--- src/rtl/keypad_scanner_db.sv ---
// keypad_scanner_db: scans an NCOL x NROW switch matrix and reports debounced key events
// Ports:
//   clk         system clock
//   rst         asynchronous active-low reset
//   col_drv     one-cold column drive
//   row_in      active-low row sense, asynchronous to clk
//   key_code    last accepted key, col*NROW + row
//   key_valid   one-cycle pulse on an accepted press
//   key_held    level, accepted key still pressed
//   key_release one-cycle pulse on a debounced release
//   multi_err   one-cycle pulse when a sample shows several rows low
module keypad_scanner_db #(
  parameter int NCOL = 4,
  parameter int NROW = 4,
  parameter int SCAN_DIV = 1000,
  parameter int DEBOUNCE = 4,
  localparam int KEY_W = $clog2(NCOL * NROW)
) (
  input  logic             clk,
  input  logic             rst,
  output logic [NCOL-1:0]  col_drv,
  input  logic [NROW-1:0]  row_in,
  output logic [KEY_W-1:0] key_code,
  output logic             key_valid,
  output logic             key_held,
  output logic             key_release,
  output logic             multi_err
);
  localparam int CW = $clog2(NCOL);
  localparam int RW = $clog2(NROW);
  localparam int DW = $clog2(SCAN_DIV);
  typedef enum logic [1:0] {SCAN, PRESS_DB, HOLD} state_t;
  state_t state;
  logic [NROW-1:0] sync1, row_s, low;
  logic [DW-1:0] dwell;
  logic [CW-1:0] col;
  logic [RW-1:0] r, cand_row;
  logic [7:0] deb_cnt, rel_cnt;
  logic last, none, one, multi, stay_pd, accept, rel_done, adv;
  logic [KEY_W-1:0] code_now;
  assign last = dwell == DW'(SCAN_DIV - 1);
  assign low = ~row_s;
  assign none = low == '0;
  // exactly one bit set <=> nonzero power of two
  assign one = !none && ((low & (low - NROW'(1))) == '0);
  assign multi = !none && !one;
  always_comb begin
    r = '0;
    for (int i = 0; i < NROW; i++)
      if (low[i]) r = RW'(i);
  end
  assign stay_pd = one && r == cand_row;
  assign rel_done = none && rel_cnt + 8'd1 == 8'(DEBOUNCE);
  assign accept = last && one && ((state == SCAN && DEBOUNCE == 1) ||
                  (state == PRESS_DB && stay_pd && deb_cnt + 8'd1 == 8'(DEBOUNCE)));
  assign adv = last && ((state == SCAN && !one) || (state == PRESS_DB && !stay_pd) ||
               (state == HOLD && rel_done));
  // the column is held while debouncing, so the live column is the candidate column
  assign code_now = KEY_W'(col) * KEY_W'(NROW) + KEY_W'(r);
  always_ff @(posedge clk or negedge rst) begin
    if (!rst) begin
      state <= SCAN;
      sync1 <= '1;
      row_s <= '1;
      dwell <= '0;
      col <= '0;
      col_drv <= {{(NCOL-1){1'b1}}, 1'b0};
      cand_row <= '0;
      deb_cnt <= '0;
      rel_cnt <= '0;
      key_code <= '0;
      key_valid <= 1'b0;
      key_held <= 1'b0;
      key_release <= 1'b0;
      multi_err <= 1'b0;
    end else begin
      sync1 <= row_in;
      row_s <= sync1;
      dwell <= last ? '0 : dwell + DW'(1);
      key_valid <= 1'b0;
      key_release <= 1'b0;
      multi_err <= 1'b0;
      if (adv) begin
        col <= col == CW'(NCOL - 1) ? '0 : col + CW'(1);
        col_drv <= {col_drv[NCOL-2:0], col_drv[NCOL-1]};
      end
      if (last)
        case (state)
          SCAN: begin
            multi_err <= multi;
            if (one) begin
              cand_row <= r;
              deb_cnt <= 8'd1;
              state <= PRESS_DB;
            end
          end
          PRESS_DB: begin
            deb_cnt <= stay_pd ? deb_cnt + 8'd1 : 8'd0;
            if (!stay_pd) state <= SCAN;
          end
          HOLD: begin
            rel_cnt <= (none && !rel_done) ? rel_cnt + 8'd1 : 8'd0;
            if (rel_done) begin
              key_release <= 1'b1;
              key_held <= 1'b0;
              state <= SCAN;
            end
          end
          default: state <= SCAN;
        endcase
      if (accept) begin
        key_code <= code_now;
        key_valid <= 1'b1;
        key_held <= 1'b1;
        deb_cnt <= '0;
        state <= HOLD;
      end
    end
  end
endmodule

--- config.mk ---
export PLATFORM = ihp-sg13g2
export DESIGN_NAME = keypad_scanner_db
export DESIGN_NICKNAME = d
export VERILOG_FILES = /design/src/rtl/keypad_scanner_db.sv
export SDC_FILE = /design/constraint.sdc
export NUM_CORES = 1
export LEC_CHECK = 0
export BUFFER_PORTS_ARGS = -buffer_cell sg13g2_buf_1
export CORE_ASPECT_RATIO = 1.1
export CORE_UTILIZATION = 33
export DETAILED_ROUTE_END_ITERATION = 8
export PLACE_DENSITY = 0.54
export SYNTH_ARGS = -nofsm -noshare
export SYNTH_HDL_FRONTEND = slang
export SYNTH_SLANG_ARGS = --single-unit
--- constraint.sdc ---
create_clock -name clk -period 4.2 [get_ports clk]
set_input_delay 0.42 -clock clk [delete_from_list [all_inputs] [get_ports clk]]
set_output_delay 0.42 -clock clk [all_outputs]
set_load 0.1 [all_outputs]
==> key figures, run 1 <==
Setup path
  – Crit path buffers/inverters: 1
  – Arr. time, crit path: 1.76 ns
  – Reg2reg start: row_s[1]
  – CP top delay family: simple AND/OR/NAND/NOR gates
  – Critical path's slowest cell: a221oi_1
  – Crit path launch type: flip-flop
  – CP endpoint kind: flip-flop
  – Req. time, crit path: about 4.3 ns
  – Cell chain of the critical path: buf_1, nand3b_1, o21ai_1, a221oi_1, nand3_1, nand2_1, mux2_1
  – Crit path kind: flip-flop to flip-flop
  – Slowest stage delay, CP: 0.41 ns
  – Worst r2r path cells: 7
  – R2R Setup Slk: 2.56 ns
  – RR Endpoint: col_drv[2]
  – CP Max Fanout: 8

Synth
  – Synth top cells by count: dfrbpq_1, o21ai_1, nand2_1, nand2b_1, nor2_1
  – Seq/Total Area, Yosys: 0.546
  – Synth area leaders: dfrbpq_1, o21ai_1, mux2_1
  – Avg Inst Size Synth: about 18 um2
  – Post-Syn Nets: 270
  – Synth area leader: dfrbpq_1
  – Synth warn: 1
  – Count leader, synth: dfrbpq_1
  – Synth Instances: roughly 260
  – Yosys top cell area share: 0.546
  – Synth unique cells: 34
  – Ys flop type: dfrbpq_1
  – Post-Syn Area: about 4700 um2
  – Number of synthesized register bits: 52

Routing
  – Metal2 wire length: 3.82 mm
  – Routed WL: approximately 7 mm
  – DRC: 0
  – DR WL/cell: 23.1 um
  – Metal3 wire length: around 3 mm
  – Length of the first detailed-routing pass in iterations: 3
  – Starting DRC count in detailed routing: just over 100
  – Vias per cell: 6.22
  – Routed Antenna Nets: 0
  – Via count: 1841
  – Metal4 WL: 44 um

Die
  – Starting Density: 0.342
  – Core Rows: 32
  – Die H: approximately 160 um
  – I/O pins: 18
  – DIE AREA: ~24000 um2
  – Die X: roughly 150 um
  – # Taps: 0
  – CORE AREA: 13600 um2

Place
  – Buffers on Ports: 17
  – HPWL Detailed: 5.11 mm
  – Final weighted congestion in routability-driven placement: between 0.4 and 0.5

STA
  – Worst hold slack: around 0.19 ns
  – Final worst-path cycle share: 0.390
  – Minimum clock period: ~1.6 ns
  – RSZ-0062 raised after global routing: false
  – Slew Limit Fails: 0
  – Fin. Hold Viols: 0
  – Worst-margin pin slew: 0.476 ns
  – F_max: between 600 and 700 MHz
  – Setup Viol. Count Final: 0
  – Clk_skew: about 0.0043 ns
  – Rel. slew slack: 0.810
  – Setup TNS: 0 ns
  – Max-fanout violation count: 0

Global routing
  – Vias in the first global route: 1866
  – First-pass GRT wire length: around 11 mm
  – Initial antenna violation count: 0
  – GR Overflow Total: 0
  – Largest net degree at the start of global routing: 9
  – Tot GR Track Use: 0.0419

Clock network
  – CTS tree: built
  – Num CTS Buffers: 9
  – Clock transition at path regs: about 0.050 ns
  – H-tree depth: 3
  – CTS Buffer Depth: 2
  – Post-CTS Setup Inserts: 0
  – Worst-skew pair later-pin latency: around 0.24 ns
  – CTS-repair resized insts: 0
  – Post-CTS Hold Buffers: 0
  – Clk sinks: between 50 and 60
  – CTS root buf: buf_4

Min path
  – Min-Delay Endpoint: row_s[2]
  – Min-Delay Path Class: flip-flop to flip-flop
  – Worst hold start: sync1[2]
  – Hold Path Cell Cnt: 0

Final layout
  – Ant diodes: 0
  – Synth-to-Final Area Change: 4.90%
  – # nets final: 300
  – Fraction of layout cells with a size suffix above 1: 0.0507
  – Finished Core Util: 0.359

Power and ir drop
  – Pleak: 562 nW
  – Overall power: slightly below 0.9 mW
  – Worst vdd ir: 2.46 mV
  – Pwr/cell area: approximately 180 nW/um2

Flow run
  – # Max-Cap Violations: 0

Status
  – Status: completed
-- flip-flops by register name (all words and copies together) (netlist names) --
name	count
cand_row	2
sync1	4
rel_cnt	8
state	2
key_valid	1
key_code	4
col_drv	4
deb_cnt	8
row_s	4
key_release	1
col	2
dwell	10
key_held	1
multi_err	1
-- metal layers --
layer	vias up	GRT usage	share of wire
Metal5	-	0	0
Metal4	0	0	0.0064
Metal3	14	0.0616	0.43
Metal2	819	0.111	0.56
Metal1	1008	-	-
-- cell families after synthesis --
family | share of synthesized area
compound gates | 0.107
flops | 0.546
buf+inv | 0.0463
xor+xnor | 0.0311
simple gates | 0.231
mux | 0.0389
-- stage by stage --
step                      cells  setup WS (ns)  cell area [um2]
after detailed placement    283           2.56             4740
after floorplan             264           2.84             4670
after CTS                   296           2.55             4900
after global routing        296           2.39             4900
final                       296           2.56             4900
after global placement      283           2.57             4740
-- placed cells by master (no fill, tap or decap), drive strengths merged, types with 3 or more instances in the layout --
cell	netlist	routed
o21ai	29	29
or4	3	3
nor2	19	19
dfrbpq	52	52
nand2	21	21
and4	3	3
a21oi	14	14
nand4	3	3
mux2	10	10
inv	15	19
nor4	3	3
xnor2	6	6
or3	5	5
or2	6	6
buf	10	38
nand3b	4	4
nand3	12	12
xor2	4	4
nand2b	19	19
nor3	13	13
a21o	7	7
-- power breakdown --
group	internal [mW]	total, mW	switching (mW)
Combinational	0.00633	0.0185	0.0122
Sequential	0.664	0.666	0.00199
Clock	0.0818	0.186	0.104
-- worst reg2reg max path, stage by stage, from the launching register on --
cell,delay (ns)
dfrbpq_1,0.22
buf_1,0.16
nand3b_1,0.11
o21ai_1,0.05
a221oi_1,0.41
nand3_1,0.20
nand2_1,0.18
mux2_1,0.19
-- layout make-up --
cell class                 instances  area, um2
clock buffer                       9        131
clock inverter                     4       21.8
fill                             878       8750
inverter                          15       81.6
multi-input combinational        187       1900
sequential                        52       2550
timing repair buffer              29        210
-- worst max path at each step --
stage / startpoint / endpoint / slack [ns] / cells past startpoint
2_1_floorplan: row_s[1] / key_code[0] / 2.84 / 8
3_3_place_gp: row_s[3] / col_drv[1] / 2.57 / 7
3_5_place_dp: row_s[3] / col_drv[3] / 2.56 / 7
4_1_cts: row_s[1] / col_drv[2] / 2.55 / 7
5_1_grt: row_s[1] / col_drv[2] / 2.39 / 7
6_report: row_s[1] / col_drv[2] / 2.56 / 7
Note: power is estimated with default switching activity, not from simulation.
==> inputs of run 2 (changes only) <==
--- a/config.mk
+++ b/config.mk
@@ -9,7 +9,7 @@
 export CORE_ASPECT_RATIO = 1.1
 export CORE_UTILIZATION = 33
 export DETAILED_ROUTE_END_ITERATION = 8
-export PLACE_DENSITY = 0.54
+export PLACE_DENSITY = 0.56
 export SYNTH_ARGS = -nofsm -noshare
 export SYNTH_HDL_FRONTEND = slang
 export SYNTH_SLANG_ARGS = --single-unit
==> constraint.sdc (replaced) <==
create_clock -name clk -period 1.4 [get_ports clk]
set_input_delay 0.14 -clock clk [delete_from_list [all_inputs] [get_ports clk]]
set_output_delay 0.14 -clock clk [all_outputs]
set_load 0.1 [all_outputs]
==> run 2 against run 1 <==
Setup slack worse by 2.5 ns. Register-to-register slack worse by 2.5 ns. Combinational power rose to 4.2 times the previous value. Utilization up 2.9 points. Sequential share of layout area down 3.8 points. Clock skew up 0.0014 ns. Cell count up 14%. Via count up 9.2%. Power rose to 3.0 times the previous value. Critical path type unchanged.
==> key figures, run 2 (synthesis gave the netlist of run 1 again) <==
Final layout
  – # nets final: 340
  – Ant diodes: 0
  – Finished Core Util: 0.388
  – Largest regs: dwell: 10 flops, deb_cnt: 8 flops, rel_cnt: 8 flops
  – Fin area: ~5300 um2
  – Register with the most flip-flops: dwell
  – Commonest non-fill, non-tap cell in the layout: buf_1
  – # fillers: around 850
  – Fraction of layout cells with a size suffix above 1: 0.107
  – Final Non-Filler Cells: 336
  – Commonest non-fill, non-tap cells in the layout: buf_1, dfrbpq_1, o21ai_1
  – Max reg flops: 10
  – Synth-to-Final Area Change: 13.5%

Setup path
  – Crit path launch type: flip-flop
  – Worst Setup SP: row_s[1]
  – Reg2reg start: row_s[1]
  – CP Max Fanout: 6
  – Arr. time, crit path: between 1 and 1.5 ns
  – Crit path kind: flip-flop to flip-flop
  – Req. time, crit path: around 1.5 ns
  – CP endpoint kind: flip-flop
  – RR Endpoint: key_code[3]
  – R2R Setup Slk: 0.06 ns
  – Worst r2r path cells: 9

Routing
  – DRC: 0
  – Vias per cell: around 6
  – Routed WL: roughly 7.3 mm
  – Starting DRC count in detailed routing: 110
  – Length of the first detailed-routing pass in iterations: 4
  – DR WL/cell: about 22 um
  – Metal4 WL: between 70 and 80 um
  – Metal2 wire length: a little under 4 mm
  – DR top layer: Metal4
  – Routed Antenna Nets: 0
  – Metal3 wire length: approximately 3.3 mm
  – Via count: between 2000 and 2500

Global routing
  – First-pass GRT wire length: approximately 12 mm
  – Vias in the first global route: ~2000
  – Tot GR Track Use: 0.0442
  – GR Overflow Total: 0
  – Initial antenna violation count: 0
  – Largest net degree at the start of global routing: 9

Power and ir drop
  – Internal: 2.27 mW
  – Pleak: 544 nW
  – Sw Ratio: 0.141
  – Sequential power share: 0.756
  – Clock share of power: 0.215
  – Combinational Power Share: 0.029
  – Worst vdd ir: roughly 3.2 mV
  – Net Sw Power: approximately 0.37 mW
  – Pwr/cell area: 500 nW/um2

Clock network
  – Worst-skew pair later-pin latency: 0.24 ns
  – CTS Buffer Depth: 2
  – H-tree depth: 3
  – CTS tree: built
  – Clk sinks: 52
  – Clock transition at path regs: roughly 0.050 ns
  – CTS root buf: buf_4
  – Num CTS Buffers: 9

Place
  – HPWL Detailed: around 5.4 mm
  – Buffers on Ports: 17
  – Placed cell areas: between 4000 and 5000 um2
  – DP Cell Count: just over 300
  – Final weighted congestion in routability-driven placement: 0.466

Status
  – Status: completed

STA
  – Setup Viol. Count Final: 0
  – F_max: about 750 MHz
  – Final worst-path cycle share: 0.955
  – Worst hold slack: 0.198 ns
  – Minimum clock period: between 1 and 1.5 ns
  – Slew Limit Fails: 0
  – Rel. slew slack: 0.830
  – Max-fanout violation count: 0
  – Fin. Hold Viols: 0
  – Clk_skew: 0.00570 ns
  – Setup TNS: 0 ns
  – Worst-margin pin slew: between 0.4 and 0.5 ns

Min path
  – Hold Path Cell Cnt: 0
  – Worst hold start: sync1[0]
  – Min-Delay Path Class: flip-flop to flip-flop
  – Min-Delay Endpoint: row_s[0]

Die
  – Core Rows: 32
  – Starting Density: 0.342
  – I/O pins: 18
  – CORE AREA: 13600 um2
  – # Taps: 0
  – DIE AREA: between 20000 and 25000 um2
  – Die X: around 150 um
  – Die H: around 160 um

Flow run
  – # Max-Cap Violations: 0
## run 2: worst max path at each step
stage,endpoint,slack [ns],cells after the start
after global routing,key_code[3],-0.03,8
after floorplan,key_code[0],0.04,8
after CTS,col_drv[2],0.01,6
after global placement,deb_cnt[3],0.06,7
after detailed placement,key_code[3],0.03,6
final,key_code[3],0.06,9
## run 2: routing by layer
metal,track usage,vias up
Metal3,0.0705,19
Metal2,0.110,903
Metal4,0,0
Metal5,0,-
Metal1,-,1089
## run 2: layout make-up
class | instances | area (um2) | share of cell area
sequential | 52 | 2550 | 0.482
inverter | 15 | 81.6 | 0.0154
multi-input combinational | 187 | 1930 | 0.365
timing repair buffer | 69 | 577 | 0.109
clock inverter | 4 | 21.8 | 0.00411
clock buffer | 9 | 131 | 0.0247
## run 2: power groups by stage
stage	sequential [mW]	clock [mW]	combinational, mW
after floorplan	2.02	0	0.0339
after global placement	2.03	0	0.0621
after detailed placement	2.03	0	0.0629
after CTS	2.00	0.598	0.0696
after global routing	2.00	0.659	0.0865
final	2.00	0.569	0.0778
## run 2: metrics by stage
| stage | worst slack [ns] | power (mW) |
|---|---|---|
| 6_report | 0.0632 | 2.65 |
| 5_1_grt | -0.0290 | 2.74 |
| 4_1_cts | 0.0115 | 2.66 |
| 3_5_place_dp | 0.0332 | 2.09 |
| 3_3_place_gp | 0.0581 | 2.09 |
| 2_1_floorplan | 0.0441 | 2.06 |
## run 2: timing repair
item	CTS	global route
setup buffers	0	16
endpoints found under the setup margin	0	20
gates resized for setup	0	16
hold endpoints to repair	4	0
hold buffers	4	0
## run 2: worst max-delay path: stages, from the launching register on
cell	delay [ns]
dfrbpq_2	0.21
buf_1	0.09
or2_2	0.15
buf_1	0.07
or2_2	0.12
o21ai_1	0.06
nand4_1	0.17
nor2_2	0.10
buf_8	0.10
mux2_1	0.15
==> inputs of run 3 (changes only) <==
--- a/config.mk
+++ b/config.mk
@@ -9,7 +9,7 @@
 export CORE_ASPECT_RATIO = 1.1
 export CORE_UTILIZATION = 33
 export DETAILED_ROUTE_END_ITERATION = 8
-export PLACE_DENSITY = 0.56
+export PLACE_DENSITY = 0.54
 export SYNTH_ARGS = -nofsm -noshare
 export SYNTH_HDL_FRONTEND = slang
 export SYNTH_SLANG_ARGS = --single-unit
==> constraint.sdc (replaced) <==
create_clock -name clk -period 1.5 [get_ports clk]
set_input_delay 0.15 -clock clk [delete_from_list [all_inputs] [get_ports clk]]
set_output_delay 0.15 -clock clk [all_outputs]
set_load 0.1 [all_outputs]
==> run 3 against run 2 <==
Largest power group unchanged. Sequential power decreased by 7%. Non-clock buffer count decreased by 19. Critical path depth fell by 2. Sequential share of layout area is 1.7 points higher. Cell count decreased by 5.7%. Utilization fell by 1.4 points.
==> key figures, run 3 (synthesis gave the netlist of run 1 again) <==
Status
  – Status: completed

Power and ir drop
  – Pwr/cell area: a little under 500 nW/um2
  – Net Sw Power: 0.352 mW
  – Pleak: ~550 nW
  – Overall power: 2.47 mW
  – Sequential power share: 0.756
  – Internal: between 2 and 2.5 mW
  – Combinational Power Share: 0.026
  – Worst vdd ir: between 3 and 4 mV
  – Sw Ratio: 0.143
  – Clock share of power: 0.218

Setup path
  – Arr. time, crit path: 1.50 ns
  – Slowest stage delay, CP: about 0.22 ns
  – Worst Setup SP: row_s[3]
  – Critical path's slowest cell: dfrbpq_2
  – R2R Setup Slk: around 0.12 ns
  – Crit path launch type: flip-flop
  – CP endpoint kind: flip-flop
  – Reg2reg start: row_s[3]
  – Req. time, crit path: about 1.6 ns
  – Crit path kind: flip-flop to flip-flop
  – CP Max Fanout: 7
  – Cell chain of the critical path: buf_1, or2_1, or3_2, or4_1, nand2b_2, a21oi_2, xor2_1

Routing
  – Routed WL: ~7.1 mm
  – Length of the first detailed-routing pass in iterations: 4
  – Starting DRC count in detailed routing: between 50 and 60
  – Vias per cell: ~6.2
  – Via count: 1970
  – DR WL/cell: about 22 um
  – DRC: 0
  – Routed Antenna Nets: 0

Global routing
  – GR Overflow Total: 0
  – Tot GR Track Use: 0.0441
  – Largest net degree at the start of global routing: 9
  – Vias in the first global route: roughly 2000
  – Initial antenna violation count: 0
  – First-pass GRT wire length: between 10 and 15 mm

Final layout
  – Commonest non-fill, non-tap cells in the layout: dfrbpq_1, buf_1, o21ai_1
  – # nets final: ~320
  – Multi-input logic area: approximately 1900 um2
  – # fillers: just under 900
  – Register with the most flip-flops: dwell
  – Ant diodes: 0
  – Commonest non-fill, non-tap cell in the layout: dfrbpq_1
  – Synth-to-Final Area Change: 9.49%
  – Max reg flops: 10
  – Fraction of layout cells with a size suffix above 1: 0.0662
  – Sequential cell area: 2550 um2
  – Fin area: between 5000 and 6000 um2
  – Largest regs: dwell: 10 flops, deb_cnt: 8 flops, rel_cnt: 8 flops
  – Final Non-Filler Cells: roughly 320

STA
  – Minimum clock period: 1.38 ns
  – Setup Viol. Count Final: 0
  – Rel. slew slack: 0.833
  – Final worst-path cycle share: 0.920
  – Worst-margin pin slew: about 0.42 ns
  – F_max: 725 MHz
  – Max-fanout violation count: 0
  – RSZ-0062 raised after global routing: false
  – Slew Limit Fails: 0
  – Fin. Hold Viols: 0
  – Setup TNS: 0 ns
  – Clk_skew: about 0.0057 ns
  – Final Worst Setup Slack: about 0.12 ns

Die
  – # Taps: 0
  – Core Rows: 32
  – Starting Density: 0.342
  – DIE AREA: 23700 um2
  – Die X: 148 um
  – I/O pins: 18
  – Die H: 160 um
  – CORE AREA: roughly 14000 um2

Place
  – HPWL Detailed: 5.22 mm
  – Setup WS pre-CTS: 0.0680 ns
  – Buffers on Ports: 17
  – Final weighted congestion in routability-driven placement: roughly 0.46
  – DP Cell Count: 301
  – Placed cell areas: 4890 um2

Clock network
  – Num CTS Buffers: 9
  – Post-CTS Setup Inserts: 0
  – CTS root buf: buf_4
  – Worst-skew pair later-pin latency: 0.24 ns
  – Clk sinks: 52
  – Clock transition at path regs: ~0.050 ns
  – H-tree depth: 3
  – CTS Buffer Depth: 2
  – CTS tree: built

Min path
  – Min-Delay Path Class: input pin to flip-flop
  – Worst hold start: row_in[3]

Flow run
  – # Max-Cap Violations: 0
run 3: metal layers:
layer / GRT usage / wire length (um) / vias to the layer above
Metal4: 0 / 114 / 0
Metal1: - / - / 1055
Metal5: 0 / 0 / -
Metal3: 0.0691 / 3180 / 31
Metal2: 0.112 / 3810 / 884
run 3: through the flow:
stage	hold WS [ns]	utilization
6_report	0.0244	0.374
5_1_grt	0.00452	0.374
4_1_cts	0.000413	0.370
3_5_place_dp	0.184	0.359
3_3_place_gp	0.187	0.359
2_1_floorplan	0.184	-
run 3: power groups by stage:
stage                     logic, mW  registers (mW)  clock network (mW)
final                        0.0638            1.87               0.538
after global routing         0.0719            1.86               0.614
after CTS                    0.0599            1.86               0.558
after detailed placement     0.0587            1.89                   0
after global placement       0.0586            1.89                   0
after floorplan              0.0317            1.89                   0
run 3: worst paths after layout:
path,endpoint,cells past startpoint
setup / recovery,col[1],7
hold / removal,sync1[3],2
setup reg to reg,col[1],7
hold reg to reg,row_s[3],0
min in group asynchronous,rel_cnt[3],1
max in group asynchronous,rel_cnt[4],3
run 3: final cells by class:
class,instances,area share
clock buffer,9,0.0256
clock inverter,4,0.00426
inverter,15,0.0160
multi-input combinational,187,0.375
sequential,52,0.499
timing repair buffer,50,0.0803
run 3: what timing repair did:
action,in CTS,in global routing
resized for setup,0,3
setup endpoints to repair,0,8
hold buffers,0,3
endpoints found under the hold margin,0,3
run 3: worst max-delay path, delay by kind of cell, from the launching register on:
| family | cells | cell delay (ns) |
|---|---|---|
| xor+xnor | 1 | 0.10 |
| buf+inv | 1 | 0.12 |
| flops | 1 | 0.22 |
| simple gates | 4 | 0.73 |
| compound gates | 1 | 0.09 |
